===== config.mk =====
export PLATFORM = asap7
export DESIGN_NAME = sar_conv_sequencer
export DESIGN_NICKNAME = d
export VERILOG_FILES = /design/src/rtl/sar_pkg.sv /design/src/rtl/sar_trig_timer.sv /design/src/rtl/sar_conv_sequencer.sv
export SDC_FILE = /design/constraint.sdc
export NUM_CORES = 1
export LEC_CHECK = 0
export ABC_AREA = 1
export BUFFER_PORTS_ARGS = -buffer_cell BUFx2_ASAP7_75t_R
export CORE_ASPECT_RATIO = 0.75
export CORE_MARGIN = 2
export CORE_UTILIZATION = 60
export CORNER = TC
export CTS_CLUSTER_SIZE = 40
export DETAILED_ROUTE_END_ITERATION = 16
export PLACE_DENSITY = 0.83
export SYNTH_ARGS = -nofsm -noshare
export SYNTH_HDL_FRONTEND = slang
export SYNTH_SLANG_ARGS = --single-unit

===== constraint.sdc =====
# times in ps, capacitances in fF
create_clock -name clk -period 540 [get_ports clk]
set_input_delay 54 -clock clk [delete_from_list [all_inputs] [get_ports clk]]
set_output_delay 54 -clock clk [all_outputs]
set_load 2 [all_outputs]

===== src/rtl/sar_pkg.sv =====
// Shared definitions for the SAR conversion blocks.
// Holds the result width, default watchdog limit, accumulator width helper and
// the conversion sequencer state encoding, reused by the SAR logic variants.
package sar_pkg;

  localparam int unsigned SAR_DW      = 10;
  localparam int unsigned SAR_TIMEOUT = 64;

  // Up to 8 samples are summed, so three guard bits keep the sum exact.
  function automatic int unsigned sar_acc_w(input int unsigned dw);
    return dw + 3;
  endfunction

  localparam int unsigned SAR_ACC_W = sar_acc_w(SAR_DW);

  // Sequencer states kept as plain encoded constants for legacy tooling.
  typedef logic [2:0] sar_state_e;
  localparam sar_state_e StIdle  = 3'd0;
  localparam sar_state_e StArm   = 3'd1;
  localparam sar_state_e StStart = 3'd2;
  localparam sar_state_e StConv  = 3'd3;
  localparam sar_state_e StPush  = 3'd4;
  localparam sar_state_e StAbort = 3'd5;

endpackage


===== src/rtl/sar_trig_timer.sv =====
// Trigger source for the conversion sequencer.
// Periodic counter (wraps at period-1, one trigger per wrap), registered
// rising-edge detector on ext_trig, and a mode mux producing a one-cycle trig.
// Ports:
//   clk, rst      clock, synchronous active-low reset
//   run           counter runs while high, held at zero otherwise
//   trig_mode     0 = periodic, 1 = external
//   ext_trig      raw external trigger
//   period        wrap length in cycles (>= 2)
//   trig          single-cycle trigger pulse (only while run is high)
module sar_trig_timer #(
  parameter int unsigned PW = 16
) (
  input  logic          clk,
  input  logic          rst,
  input  logic          run,
  input  logic          trig_mode,
  input  logic          ext_trig,
  input  logic [PW-1:0] period,
  output logic          trig
);

  logic [PW-1:0] cnt_q, cnt_d;
  logic          ext_q, ext_prev_q;
  logic          wrap;
  logic          ext_edge;

  // >= rather than == so a counter somehow past the limit still wraps.
  assign wrap     = (cnt_q >= period - PW'(1));
  assign ext_edge = ext_q & ~ext_prev_q;

  always_comb begin
    cnt_d = cnt_q;
    if (!run) begin
      cnt_d = '0;
    end else if (wrap) begin
      cnt_d = '0;
    end else begin
      cnt_d = cnt_q + PW'(1);
    end
  end

  always_ff @(posedge clk) begin
    if (!rst) begin
      cnt_q      <= '0;
      ext_q      <= 1'b0;
      ext_prev_q <= 1'b0;
    end else begin
      cnt_q      <= cnt_d;
      ext_q      <= ext_trig;
      ext_prev_q <= ext_q;
    end
  end

  assign trig = run & (trig_mode ? ext_edge : wrap);

endmodule


===== src/rtl/sar_conv_sequencer.sv =====
// Conversion sequencer for the SAR logic core.
// Issues cnvst from a periodic or external trigger, waits for eoc under a
// watchdog, averages 2^avg_log2 results and presents them on valid/ready.
// Ports:
//   clk, rst                 clock, synchronous active-low reset
//   en                       run enable
//   trig_mode/ext_trig       trigger source select / external trigger
//   period, avg_log2         config, latched when leaving IDLE
//   clr_flags                clears overrun and timeout_err
//   eoc, sar                 SAR core handshake and result
//   cnvst, adc_rst           SAR core start pulse and reset
//   dout/dout_valid/ready    averaged result stream
//   busy, overrun, timeout_err  status
module sar_conv_sequencer
  import sar_pkg::*;
#(
  parameter int unsigned DW      = SAR_DW,
  parameter int unsigned PW      = 16,
  parameter int unsigned TIMEOUT = SAR_TIMEOUT
) (
  input  logic          clk,
  input  logic          rst,
  input  logic          en,
  input  logic          trig_mode,
  input  logic          ext_trig,
  input  logic [PW-1:0] period,
  input  logic [1:0]    avg_log2,
  input  logic          clr_flags,
  input  logic          eoc,
  input  logic [DW-1:0] sar,
  output logic          cnvst,
  output logic          adc_rst,
  output logic [DW-1:0] dout,
  output logic          dout_valid,
  input  logic          dout_ready,
  output logic          busy,
  output logic          overrun,
  output logic          timeout_err
);

  localparam int unsigned AccW = sar_acc_w(DW);
  localparam int unsigned WdW  = (TIMEOUT > 1) ? $clog2(TIMEOUT) : 1;

  sar_state_e    state_q, state_d;
  logic [PW-1:0] period_q, period_d;
  logic          mode_q, mode_d;
  logic [1:0]    avg_q, avg_d;
  logic [AccW-1:0] acc_q, acc_d;
  logic [3:0]    cnt_q, cnt_d;
  logic [WdW-1:0] wd_q, wd_d;
  logic          abort_q, abort_d;

  logic          cnvst_q, adc_rst_q, dout_valid_q, busy_q, overrun_q, timeout_q;
  logic          cnvst_d, adc_rst_d, dout_valid_d, busy_d, overrun_d, timeout_d;
  logic [DW-1:0] dout_q, dout_d;

  logic          trig;
  logic          trig_drop;
  logic          push_drop;

  sar_trig_timer #(
    .PW(PW)
  ) u_timer (
    .clk      (clk),
    .rst      (rst),
    .run      (state_q != StIdle),
    .trig_mode(mode_q),
    .ext_trig (ext_trig),
    .period   (period_q),
    .trig     (trig)
  );

  always_comb begin
    state_d  = state_q;
    period_d = period_q;
    mode_d   = mode_q;
    avg_d    = avg_q;
    acc_d    = acc_q;
    cnt_d    = cnt_q;
    wd_d     = wd_q;
    abort_d  = abort_q;
    unique case (state_q)
      StIdle: begin
        if (en) begin
          period_d = period;
          mode_d   = trig_mode;
          avg_d    = avg_log2;
          acc_d    = '0;
          cnt_d    = '0;
          state_d  = StArm;
        end
      end
      StArm: begin
        if (!en) begin
          state_d = StIdle;
        end else if (trig) begin
          state_d = StStart;
        end
      end
      StStart: begin
        wd_d    = '0;
        state_d = StConv;
      end
      StConv: begin
        // eoc wins over the watchdog on the final count.
        if (eoc) begin
          acc_d = acc_q + AccW'(sar);
          cnt_d = cnt_q + 4'd1;
          if (!en) begin
            acc_d   = '0;
            cnt_d   = '0;
            state_d = StIdle;
          end else if (cnt_d == (4'd1 << avg_q)) begin
            state_d = StPush;
          end else begin
            state_d = StArm;
          end
        end else if (wd_q == WdW'(TIMEOUT - 1)) begin
          abort_d = 1'b0;
          acc_d   = '0;
          cnt_d   = '0;
          state_d = StAbort;
        end else begin
          wd_d = wd_q + WdW'(1);
        end
      end
      StPush: begin
        acc_d   = '0;
        cnt_d   = '0;
        state_d = en ? StArm : StIdle;
      end
      StAbort: begin
        // Two cycles in ABORT give the two-cycle adc_rst pulse.
        if (!abort_q) begin
          abort_d = 1'b1;
        end else begin
          state_d = en ? StArm : StIdle;
        end
      end
      default: state_d = StIdle;
    endcase
  end

  assign trig_drop = trig && (state_q inside {StStart, StConv, StPush, StAbort});
  assign push_drop = (state_q == StPush) && dout_valid_q;

  always_comb begin
    cnvst_d      = (state_d == StStart);
    adc_rst_d    = (state_d == StAbort);
    busy_d       = (state_d != StIdle);
    dout_d       = dout_q;
    dout_valid_d = dout_valid_q;
    if ((state_q == StPush) && !dout_valid_q) begin
      dout_d       = DW'(acc_q >> avg_q);
      dout_valid_d = 1'b1;
    end else if (dout_valid_q && dout_ready) begin
      dout_valid_d = 1'b0;
    end
    // Set events are ORed in after the clear so they win.
    overrun_d = (clr_flags ? 1'b0 : overrun_q) | trig_drop | push_drop;
    timeout_d = (clr_flags ? 1'b0 : timeout_q) |
                ((state_q == StConv) && (state_d == StAbort));
  end

  always_ff @(posedge clk) begin
    if (!rst) begin
      state_q      <= StIdle;
      period_q     <= '0;
      mode_q       <= 1'b0;
      avg_q        <= '0;
      acc_q        <= '0;
      cnt_q        <= '0;
      wd_q         <= '0;
      abort_q      <= 1'b0;
      cnvst_q      <= 1'b0;
      adc_rst_q    <= 1'b1;
      dout_q       <= '0;
      dout_valid_q <= 1'b0;
      busy_q       <= 1'b0;
      overrun_q    <= 1'b0;
      timeout_q    <= 1'b0;
    end else begin
      state_q      <= state_d;
      period_q     <= period_d;
      mode_q       <= mode_d;
      avg_q        <= avg_d;
      acc_q        <= acc_d;
      cnt_q        <= cnt_d;
      wd_q         <= wd_d;
      abort_q      <= abort_d;
      cnvst_q      <= cnvst_d;
      adc_rst_q    <= adc_rst_d;
      dout_q       <= dout_d;
      dout_valid_q <= dout_valid_d;
      busy_q       <= busy_d;
      overrun_q    <= overrun_d;
      timeout_q    <= timeout_d;
    end
  end

  assign cnvst       = cnvst_q;
  assign adc_rst     = adc_rst_q;
  assign dout        = dout_q;
  assign dout_valid  = dout_valid_q;
  assign busy        = busy_q;
  assign overrun     = overrun_q;
  assign timeout_err = timeout_q;

endmodule

==> results of run 1 <==
## kinds of logic (layout without fill, tap and decap cells)
group / after synthesis / count (layout) / synth area share
AO/OA/AOI/OAI: 157 / 157 / 0.239
XOR/XNOR: 20 / 20 / 0.0441
adder cells (fa/ha/maj): 9 / 9 / 0.0181
buffers and inverters: 123 / 170 / 0.0883
flip-flops: 80 / 80 / 0.318
AND/OR/NAND/NOR: 216 / 216 / 0.293
## path summary, 6_finish.rpt
check                      from            endpoint  slack, ps  cells after the start
setup / recovery       acc_q[0]           acc_q[12]         11                     17
setup reg to reg       acc_q[0]           acc_q[12]         11                     17
hold / removal         ext_trig       u_timer.ext_q          7                      2
hold reg to reg   u_timer.ext_q  u_timer.ext_prev_q         55                      1
## layout make-up
class                   count  share of cell area
clock buffers              12              0.0182
clock inverters             2             0.00184
inverters                 100              0.0558
multi-input cells         402               0.552
flip-flops and latches     80               0.295
well taps                  68              0.0251
repair buffers             56              0.0525
## per-stage QoR
stage          hold slack, ps  total power [mW]  std cells  setup TNS [ps]   util
3_5_place_dp             54.8             0.273        705               0  0.665
3_3_place_gp             54.1             0.271        705               0  0.665
2_1_floorplan            52.8             0.263        605               0      -
6_report                 6.73             0.376        720               0  0.679
5_1_grt                  2.28             0.385        720           -2.19  0.679
4_1_cts                  5.87             0.376        719               0  0.678
## worst max-delay path, delay by kind of cell (launching register included)
| family | cells | cell delay (ps) |
|---|---|---|
| fa+ha+maj | 7 | 225 |
| simple gates | 5 | 119 |
| compound gates | 4 | 112 |
| flops | 1 | 52 |
| buf+inv | 1 | 12 |
## Yosys cell counts (8+ instances only)
| cell | number |
|---|---|
| INVx1_ASAP7_75t_R | 99 |
| NAND2x1_ASAP7_75t_R | 82 |
| DFFHQNx1_ASAP7_75t_R | 80 |
| AO21x1_ASAP7_75t_R | 40 |
| NOR2x1_ASAP7_75t_R | 36 |
| AND2x2_ASAP7_75t_R | 33 |
| OA21x2_ASAP7_75t_R | 28 |
| OAI21x1_ASAP7_75t_R | 25 |
| AOI21x1_ASAP7_75t_R | 24 |
| OA211x2_ASAP7_75t_R | 23 |
| AND3x1_ASAP7_75t_R | 20 |
| BUFx2_ASAP7_75t_R | 18 |
| XOR2x2_ASAP7_75t_R | 11 |
| NAND3x1_ASAP7_75t_R | 10 |
| AND3x4_ASAP7_75t_R | 9 |
| OR3x1_ASAP7_75t_R | 8 |
## flip-flops by register name (all words and copies together), names as in the netlist, 2 cells and up
register	flops
period_q	16
cnt_q	4
state_q	3
acc_q	13
dout	10
avg_q	2
u_timer.cnt_q	16
wd_q	6
## power breakdown
| part | leakage (nW) | internal, mW | switching (mW) | total (mW) |
|---|---|---|---|---|
| logic | 52.1 | 0.0327 | 0.0452 | 0.0780 |
| registers | 17.7 | 0.180 | 0.00799 | 0.188 |
| clock network | 1.98 | 0.0503 | 0.0594 | 0.110 |
## metal layers
metal  GRT usage  wire length, um  up-vias  share of wire
M7             0                0        -              0
M6             0                2        0         0.0015
M5        0.0162               30        2          0.023
M4        0.0257              134       39           0.10
M3         0.138              602      284           0.46
M2         0.169              552     2703           0.42
M1             -                -     2047              -
## what timing repair did
item                                    4_1_cts  5_1_grt
endpoints found under the hold margin         0        0
hold buffers                                  0        0
setup buffers                                 0        1
endpoints found under the setup margin        0        1
==> impl_summary.txt, run 1 <==
----------------------------------------------------
[Power]
  Highest ir drop seen on vdd ... 1470 uV
  Power density over cell area ... 4750 mW/mm2
  Leakage component of the power ... 71.8 nW

[Layout]
  Fill cell instance count of the final layout ... 597
  Antenna Cells ... 0
  Final design instance area without fill ... 79.1 um2
  Area occupied by multi-input gates ... 43.6 um2
  Most common cell after layout, fill and taps aside ... INVx1_ASAP7_75t_R
  Share of cells above drive strength 1 ... 0.307
  Final nets ... 687
  Area growth from synthesis to layout ... 7.70%
  Top library cells by usage in the layout, fill and taps aside ... 99 x INVx1_ASAP7_75t_R, 82 x NAND2x1_ASAP7_75t_R, 80 x DFFHQNx1_ASAP7_75t_R
  Area of all sequential standard cells ... 23.3 um2

[Yosys]
  Synth top area cells ... DFFHQNx1_ASAP7_75t_R 32%, NAND2x1_ASAP7_75t_R 9.8%, INVx1_ASAP7_75t_R 5.9%
  Top-area cell type share of the netlist area ... 0.318
  Netlist Area Pre-Place ... 73.5 um2
  Flops & latches, synth ... 80
  Cell variety after synth ... 39
  Synth async-reset ratio ... 0
  Biggest area consumer among synthesized cells ... DFFHQNx1_ASAP7_75t_R
  Register area share after synthesis ... 0.318
  Syn Nets ... 643
  Syn. warnings ... 1
  Main flop type after synthesis ... DFFHQNx1_ASAP7_75t_R
  Count of mapped cells out of synthesis ... 605
  Avg Inst Size Synth ... 0.121 um2

[Placement]
  Detailed placement HPWL ... 1020 um
  PortBufs ... 51
  Worst setup timing slack at the placement stage ... 2.65 ps
  Cell Area, Placed ... 77.4 um2
  Routability cong. ... 0.559

[Critical path]
  Kind of start point of the critical path ... register
  Path type of the worst setup path ... reg2reg
  Required arrival time at the worst endpoint ... 599 ps
  Largest stage delay on the critical path ... 52 ps
  Cell chain of the critical path ... INVx1 -> AND2x2 -> FAx1 -> MAJx2 -> NOR2x1 -> AO21x1 -> AND2x2 -> AO21x1 -> MAJx2 -> MAJx2 -> MAJx2 -> MAJx2 -> FAx1 -> NOR2x1 -> AND2x2 -> AO21x1 -> OA211x2
  Max stage delay cell, worst path ... DFFHQNx1_ASAP7_75t_R
  Kind of end point of the critical path ... register
  Largest fanout of any net on the critical path ... 3
  Arrival time at the worst endpoint ... 588 ps
  Crit path top cell by count ... MAJx2_ASAP7_75t_R

[Floorplan]
  Row count ... 34
  Area of the core ... 116 um2
  I/O pin total ... 52
  Starting Density ... 0.631
  Die X-Extent ... 16.8 um
  Die Footprint ... 228 um2
  Die Span Y ... 13.6 um

[STA]
  Max Slew Vio Count ... 0
  Top achievable clock speed ... 1890 MHz
  Final cycle utilization of the critical path ... 0.979
  Final worst slack ... 11.1 ps
  Number of endpoints with negative hold slack in the final report ... 0
  Final Critical Period ... 529 ps
  Setup violation total in the final timing report ... 0
  Tightest Pin Transition ... 146 ps
  Clk_skew ... 4.97 ps
  Relative slew margins ... 0.542

[Clocking]
  Cts bufs inserted ... 9
  Clock tree from TritonCTS ... built
  Number of clock sinks seen by CTS ... 80
  Clock-pin transition on the worst setup and hold timing paths ... 24 ps
  Depth of the CTS H-tree ... 3
  Master cell of the clock root buffer ... BUFx4_ASAP7_75t_R
  Maximum clock insertion buffer count ... 2
  Skew-Pair Late Insertion Delay ... 64 ps
  Gates resized, CTS repair ... 0

[GRT]
  Vias in the first global route ... 4731
  Wire length of the first global-routing pass ... 2180 um
  Total overflow reported by the global router ... 0
  Pin count of the biggest net entering global routing ... 44
  Overall Global Routing Usage ... 0.0719

[Routing]
  Number of DRC markers in iteration 0 ... 111
  Antenna Violating Nets Remaining ... 0
  Number of vias per cell after detailed routing ... 7.05
  First-pass detailed-route iteration total ... 3
  Routed length per instance ... 1.84 um
  Total routed wirelength ... 1320 um
  Total via count after detailed routing ... 5075
  Final routed DRC violation total ... 0

[Job]
  Max-capacitance violation count ... 0

[Status]
  Status ... finished clean

[Hold path]
  Kind of path behind the tightest hold check ... in2reg

----------------------------------------------------
Note: power is estimated with default switching activity, not from simulation.
==> run 2: changes to the inputs <==
Settings changed: ABC_AREA 1 to not set.
==> impl_summary.txt, run 2 <==
----------------------------------------------------
[Status]
  Status ... finished clean

[GRT]
  Pin count of the biggest net entering global routing ... 63 (+43%)
  Vias in the first global route ... 4776 (+0.95%)
  Overall Global Routing Usage ... 0.0729 (+0.00105)
  Total overflow reported by the global router ... 0 (unchanged)
  Wire length of the first global-routing pass ... 2210 um (+1.6%)

[STA]
  Setup violation total in the final timing report ... 0 (unchanged)
  Setup repair after global routing missed its margin ... false
  Relative slew margins ... 0.342 (-0.200)
  Clk_skew ... 4.71 ps (-0.260 ps)
  Final hold slack ... 8.81 ps (+2.08 ps)
  Tightest Pin Transition ... 211 ps (+64.0 ps)
  Final Critical Period ... 513 ps (-15.8 ps)
  Final cycle utilization of the critical path ... 0.950 (-0.0293)
  Number of endpoints with negative hold slack in the final report ... 0 (unchanged)
  Top achievable clock speed ... 1950 MHz (+3.1%)
  Total negative slack ... 0 ps (unchanged)
  Max Slew Vio Count ... 0 (unchanged)

[Yosys]
  Cell variety after synth ... 37 (-5.1%)
  Main flop type after synthesis ... DFFHQNx1_ASAP7_75t_R
  Synth top area cells ... DFFHQNx1_ASAP7_75t_R 33%, NAND2x1_ASAP7_75t_R 7.7%, OA211x2_ASAP7_75t_R 7.4%
  Synth async-reset ratio ... 0 (unchanged)
  Avg Inst Size Synth ... 0.124 um2 (+2.1%)
  Count of mapped cells out of synthesis ... 572 (-5.5%)
  Biggest area consumer among synthesized cells ... DFFHQNx1_ASAP7_75t_R
  Commonest cells in the netlist ... 80 x DFFHQNx1_ASAP7_75t_R, 67 x INVx1_ASAP7_75t_R, 62 x NAND2x1_ASAP7_75t_R, 45 x OA211x2_ASAP7_75t_R, 34 x AND3x1_ASAP7_75t_R
  Netlist Area Pre-Place ... 70.9 um2 (-3.5%)
  Most common cell in the synthesized netlist ... DFFHQNx1_ASAP7_75t_R
  Register area share after synthesis ... 0.329 (+0.0116)
  Syn. warnings ... 1 (unchanged)
  Syn Nets ... 610 (-5.1%)
  Top-area cell type share of the netlist area ... 0.329 (+0.0116)
  Flops & latches, synth ... 80 (unchanged)

[Routing]
  Number of DRC markers in iteration 0 ... 147 (+32%)
  First-pass detailed-route iteration total ... 3 (unchanged)
  Number of vias per cell after detailed routing ... 7.47 (+5.9%)
  Total via count after detailed routing ... 5084 (+0.18%)
  Routed length per instance ... 1.94 um (+5.6%)
  Final routed DRC violation total ... 0 (unchanged)
  Antenna Violating Nets Remaining ... 0 (unchanged)
  Total routed wirelength ... 1320 um (about the same)

[Placement]
  Detailed placement HPWL ... 979 um (-3.9%)
  Routability cong. ... 0.552 (-1.1%)
  Count of placed standard cells including taps ... 665 (-5.7%)
  PortBufs ... 51 (unchanged)

[Layout]
  Final nets ... 646 (-6.0%)
  Fill cell instance count of the final layout ... 590 (-1.2%)
  Number of standard cells in the layout, taps in and fillers out ... 681 (-5.4%)
  Leading registers by flop count ... period_q: 16 flops, u_timer.cnt_q: 16 flops, acc_q: 13 flops
  Share of cells above drive strength 1 ... 0.354 (+0.0472)
  Area growth from synthesis to layout ... 7.45%
  Antenna Cells ... 0 (unchanged)
  Top library cells by usage in the layout, fill and taps aside ... 80 x DFFHQNx1_ASAP7_75t_R, 67 x INVx1_ASAP7_75t_R, 62 x NAND2x1_ASAP7_75t_R
  Most common cell after layout, fill and taps aside ... DFFHQNx1_ASAP7_75t_R
  Area of all sequential standard cells ... 23.3 um2 (unchanged)
  Area occupied by multi-input gates ... 42.4 um2 (-2.8%)

[Clocking]
  Cts bufs inserted ... 9 (unchanged)
  Number of clock sinks seen by CTS ... 80 (unchanged)
  Master cell of the clock root buffer ... BUFx4_ASAP7_75t_R
  Depth of the CTS H-tree ... 3 (unchanged)
  Clock-pin transition on the worst setup and hold timing paths ... 24 ps (about the same)
  Number of buffers inserted by hold repair at cts ... 0 (unchanged)
  Clock tree from TritonCTS ... built
  Skew-Pair Late Insertion Delay ... 64 ps (about the same)
  Gates resized, CTS repair ... 0 (unchanged)
  Post-CTS Setup Repair Bufs ... 0 (unchanged)
  Maximum clock insertion buffer count ... 2 (unchanged)

[Critical path]
  Endpoint of the most critical register-to-register path ... acc_q[11]
  Kind of end point of the critical path ... register
  Largest fanout of any net on the critical path ... 4 (+1)
  Slack of the worst reg-to-reg path ... 27 ps (+16 ps)
  Path type of the worst setup path ... reg2reg
  Worst r2r path cells ... 16 (-1)
  Required arrival time at the worst endpoint ... 592 ps (-7 ps)
  Arrival time at the worst endpoint ... 565 ps (-23 ps)
  Worst reg2reg path startpoint ... acc_q[0]
  Kind of start point of the critical path ... register

[Floorplan]
  Die X-Extent ... 16.5 um (-1.4%)
  I/O pin total ... 52 (unchanged)
  Row count ... 34 (unchanged)
  Die Footprint ... 222 um2 (-2.6%)
  Area of the core ... 115 um2 (-1.7%)
  Starting Density ... 0.619 (-0.0116)
  Die Span Y ... 13.4 um (-1.3%)

[Power]
  Highest ir drop seen on vdd ... 1720 uV (+17%)
  Leakage component of the power ... 69.8 nW (-2.7%)
  Power density over cell area ... 4960 mW/mm2 (+4.5%)

[Hold path]
  Cells on Worst Hold Path ... 2 (unchanged)
  Hold Crit Start ... ext_trig
  Worst min-delay path endpoint ... u_timer.ext_q
  Kind of path behind the tightest hold check ... in2reg

[Job]
  Max-capacitance violation count ... 0 (unchanged)

----------------------------------------------------
-- run 2: cell count changes in the layout (fill, tap and decap cells not counted), sizes merged, moves of 14 or more --
| cell | before | now |
|---|---|---|
| OA211 | 23 | 45 |
| INV | 102 | 69 |
| OR3 | 9 | 27 |
| OAI21 | 25 | 11 |
| NAND2 | 86 | 62 |
| NOR2 | 40 | 16 |
-- run 2: metal layers --
layer | share of wire | routed length, um | vias up | global-route usage
M1 | - | - | 2056 | -
M2 | 0.40 | 535 | 2715 | 0.169
M3 | 0.47 | 617 | 272 | 0.141
M4 | 0.096 | 127 | 41 | 0.0238
M5 | 0.031 | 41 | 0 | 0.0202
M6 | 0 | 0 | 0 | 0
M7 | 0 | 0 | - | 0
-- run 2: cell type report --
type	count	area share
Multi-Input combinational cell	397	0.557
Tap cell	68	0.0260
Clock buffer	14	0.0191
Inverter	67	0.0385
Sequential cell	80	0.306
Timing Repair Buffer	53	0.0511
Clock inverter	2	0.00191
-- run 2: logic make-up after synthesis --
logic type	Yosys count	share of synthesized area
AND/OR/NAND/NOR	204	0.266
AO/OA/AOI/OAI	156	0.250
buffers and inverters	95	0.0724
flip-flops	80	0.329
XOR/XNOR	28	0.0638
adder cells (fa/ha/maj)	9	0.0187
-- run 2: how the worst max path moves through the flow --
stage,from,endpoint,depth (start not counted)
finish,acc_q[0],acc_q[11],16
global route,acc_q[0],acc_q[11],16
CTS,acc_q[0],acc_q[11],16
detailed placement,acc_q[0],acc_q[11],16
global placement,sar[0],acc_q[11],16
floorplan,acc_q[0],acc_q[11],16
-- run 2: critical path: stages (launching register included) --
cell and delay [ps]:
DFFHQNx1_ASAP7_75t_R 64, INVx1_ASAP7_75t_R 15, AND2x2_ASAP7_75t_R 25, FAx1_ASAP7_75t_R 29, INVx1_ASAP7_75t_R 18, MAJx2_ASAP7_75t_R 39
MAJx2_ASAP7_75t_R 33, MAJx2_ASAP7_75t_R 31, OA22x2_ASAP7_75t_R 29, MAJx2_ASAP7_75t_R 32, MAJx2_ASAP7_75t_R 34, MAJx2_ASAP7_75t_R 32
FAx1_ASAP7_75t_R 32, INVx1_ASAP7_75t_R 22, AO21x1_ASAP7_75t_R 27, AOI21x1_ASAP7_75t_R 13, OA21x2_ASAP7_75t_R 25
-- run 2: where the power goes --
group / total [mW] / switching [mW] / internal (mW)
clock: 0.106 / 0.0582 / 0.0479
combinational: 0.0815 / 0.0401 / 0.0413
sequential: 0.190 / 0.00887 / 0.181
-- run 2: per-stage QoR --
| stage | setup WS [ps] | power, mW | util | area [um2] |
|---|---|---|---|---|
| 2_1_floorplan | 52.6 | 0.269 | - | 70.9 |
| 3_3_place_gp | 37.8 | 0.277 | 0.651 | 74.5 |
| 3_5_place_dp | 27.9 | 0.278 | 0.651 | 74.5 |
| 4_1_cts | 28.9 | 0.379 | 0.665 | 76.2 |
| 5_1_grt | 8.50 | 0.388 | 0.665 | 76.2 |
| 6_report | 27.0 | 0.378 | 0.665 | 76.2 |
==> run 3: changes to the inputs <==
Settings changed: CTS_BUF_LIST set to BUFx8_ASAP7_75t_R.
==> impl_summary.txt, run 3 (synthesis results as in run 2) <==
----------------------------------------------------
[STA]
  Final worst slack ... 29.7 ps (+2.73 ps)
  Tightest Pin Transition ... 217 ps (+6.66 ps)
  Max Slew Vio Count ... 0 (unchanged)
  Setup violation total in the final timing report ... 0 (unchanged)
  Number of endpoints with negative hold slack in the final report ... 0 (unchanged)
  Final Critical Period ... 510 ps (-2.73 ps)
  Setup repair after global routing missed its margin ... false
  Top achievable clock speed ... 1960 MHz (+0.53%)
  Total negative slack ... 0 ps (unchanged)
  Final cycle utilization of the critical path ... 0.945 (-0.00505)
  Relative slew margins ... 0.321 (-0.0208)
  Clk_skew ... 3.50 ps (-1.21 ps)

[Critical path]
  Required arrival time at the worst endpoint ... 582 ps (-10 ps)
  Worst r2r path cells ... 16 (unchanged)
  Kind of start point of the critical path ... register
  Worst reg2reg path startpoint ... acc_q[0]
  Crit path top cell by count ... MAJx2_ASAP7_75t_R
  Kind of end point of the critical path ... register
  Slack of the worst reg-to-reg path ... 30 ps (+3 ps)
  Largest stage delay on the critical path ... 61 ps (-3 ps)
  Arrival time at the worst endpoint ... 552 ps (-13 ps)
  Cell chain of the critical path ... INVx1 -> AND2x2 -> FAx1 -> INVx1 -> MAJx2 -> MAJx2 -> MAJx2 -> OA22x2 -> MAJx2 -> MAJx2 -> MAJx2 -> FAx1 -> INVx1 -> AO21x1 -> AOI21x1 -> OA21x2
  Launch point of the worst path ... acc_q[0]
  Largest fanout of any net on the critical path ... 4 (unchanged)
  Path type of the worst setup path ... reg2reg
  Max stage delay cell, worst path ... DFFHQNx1_ASAP7_75t_R

[Placement]
  Routability cong. ... 0.552 (unchanged)
  PortBufs ... 51 (unchanged)
  Detailed placement HPWL ... 979 um (unchanged)
  Worst setup timing slack at the placement stage ... 27.9 ps (unchanged)

[Clocking]
  Cts bufs inserted ... 9 (unchanged)
  Clock-pin transition on the worst setup and hold timing paths ... 16 ps (-8 ps)
  Post-CTS Setup Repair Bufs ... 0 (unchanged)
  Number of clock sinks seen by CTS ... 80 (unchanged)
  Number of buffers inserted by hold repair at cts ... 0 (unchanged)
  Maximum clock insertion buffer count ... 2 (unchanged)
  Clock tree from TritonCTS ... built
  Master cell of the clock root buffer ... BUFx8_ASAP7_75t_R
  Depth of the CTS H-tree ... 3 (unchanged)
  Gates resized, CTS repair ... 0 (unchanged)
  Skew-Pair Late Insertion Delay ... 54 ps (-9 ps)

[Power]
  Highest ir drop seen on vdd ... 2090 uV (+22%)
  Switching power of the nets ... 0.111 mW (+3.1%)
  Leakage component of the power ... 70.6 nW (+1.1%)
  Power share of the sequential group ... 0.479 (-0.024)
  Clock power share ... 0.317 (+0.036)
  Power density over cell area ... 5230 mW/mm2 (+5.3%)
  Internal cell power ... 0.290 mW (+7.2%)
  Combinational share of power ... 0.204 (-0.012)
  Sw Share ... 0.276 (-0.00769)

[Floorplan]
  Starting Density ... 0.619 (unchanged)
  Area of the core ... 115 um2 (unchanged)
  I/O pin total ... 52 (unchanged)
  Row count ... 34 (unchanged)
  Die Footprint ... 222 um2 (unchanged)
  Die X-Extent ... 16.5 um (unchanged)
  Die Span Y ... 13.4 um (unchanged)

[Routing]
  First-pass detailed-route iteration total ... 4 (+1)
  Total routed wirelength ... 1340 um (+1.4%)
  Number of DRC markers in iteration 0 ... 184 (+25%)
  Length of routed M3 wiring ... 625 um (+1.3%)
  Total via count after detailed routing ... 5144 (+1.2%)
  Detailed-routing wirelength on M2 ... 551 um (+3.0%)
  Number of vias per cell after detailed routing ... 7.55 (+1.2%)
  Routed length per instance ... 1.97 um (+1.4%)
  Final routed DRC violation total ... 0 (unchanged)
  Amount of wire on M4 after detailed routing ... 118 um (-7.1%)
  Antenna Violating Nets Remaining ... 0 (unchanged)
  Highest signal layer in the routed design ... M5

[Layout]
  Area growth from synthesis to layout ... 8.13%
  Share of cells above drive strength 1 ... 0.349 (-0.00489)
  Antenna Cells ... 0 (unchanged)
  Most common cell after layout, fill and taps aside ... DFFHQNx1_ASAP7_75t_R
  Final core area utilization ... 0.669 (+0.00420)
  Top library cells by usage in the layout, fill and taps aside ... 80 x DFFHQNx1_ASAP7_75t_R, 70 x INVx1_ASAP7_75t_R, 62 x NAND2x1_ASAP7_75t_R
  Final nets ... 646 (unchanged)
  Leading registers by flop count ... period_q: 16 flops, u_timer.cnt_q: 16 flops, acc_q: 13 flops

[Status]
  Status ... finished clean

[GRT]
  Overall Global Routing Usage ... 0.0739 (+0.000952)
  Vias in the first global route ... 4779 (+0.063%)
  Pin count of the biggest net entering global routing ... 63 (unchanged)
  Total overflow reported by the global router ... 0 (unchanged)
  Wire length of the first global-routing pass ... 2220 um (+0.36%)

[Hold path]
  Cells on Worst Hold Path ... 2 (unchanged)
  Kind of path behind the tightest hold check ... in2reg
  Hold Crit Start ... ext_trig

[Job]
  Max-capacitance violation count ... 0 (unchanged)

----------------------------------------------------
-- run 3: power by group through the flow --
stage	sequential [mW]	clock (mW)	combinational (mW)
after floorplan	0.195	0	0.0737
after global placement	0.197	0	0.0796
after detailed placement	0.197	0	0.0809
after CTS	0.192	0.128	0.0814
after global routing	0.192	0.134	0.0853
final	0.192	0.127	0.0818
-- run 3: area by class of cell --
cell class,instances,area [um2]
clock inverter,6,0.335
multi-input combinational,397,42.4
clock buffer,10,1.75
timing repair buffer,53,3.89
sequential,80,23.3
inverter,67,2.93
tap,68,1.98
fill,585,37.9
-- run 3: per-layer routing --
layer,global-route usage,vias to the layer above
M7,0,-
M6,0,0
M5,0.0230,0
M4,0.0249,41
M3,0.142,262
M2,0.170,2785
M1,-,2056
-- run 3: critical path, delay by kind of cell (launching register included) --
kind / cells / cell delay [ps]
adder cells (fa/ha/maj): 8 / 262
AO/OA/AOI/OAI: 4 / 94
flip-flops: 1 / 61
buffers and inverters: 3 / 55
AND/OR/NAND/NOR: 1 / 25
-- run 3: path summary, 6_finish.rpt --
kind | to
min | u_timer.ext_q
max reg2reg | acc_q[11]
min reg2reg | wd_q[5]
max | acc_q[11]
-- run 3: per-stage QoR --
step	instances	hold slack, ps	power (mW)	instance area [um2]
finish	681	19.8	0.401	76.6
detailed placement	665	53.9	0.278	74.5
global route	681	17.7	0.411	76.6
CTS	681	18.3	0.401	76.6
global placement	665	53.6	0.277	74.5
floorplan	572	51.2	0.269	70.9
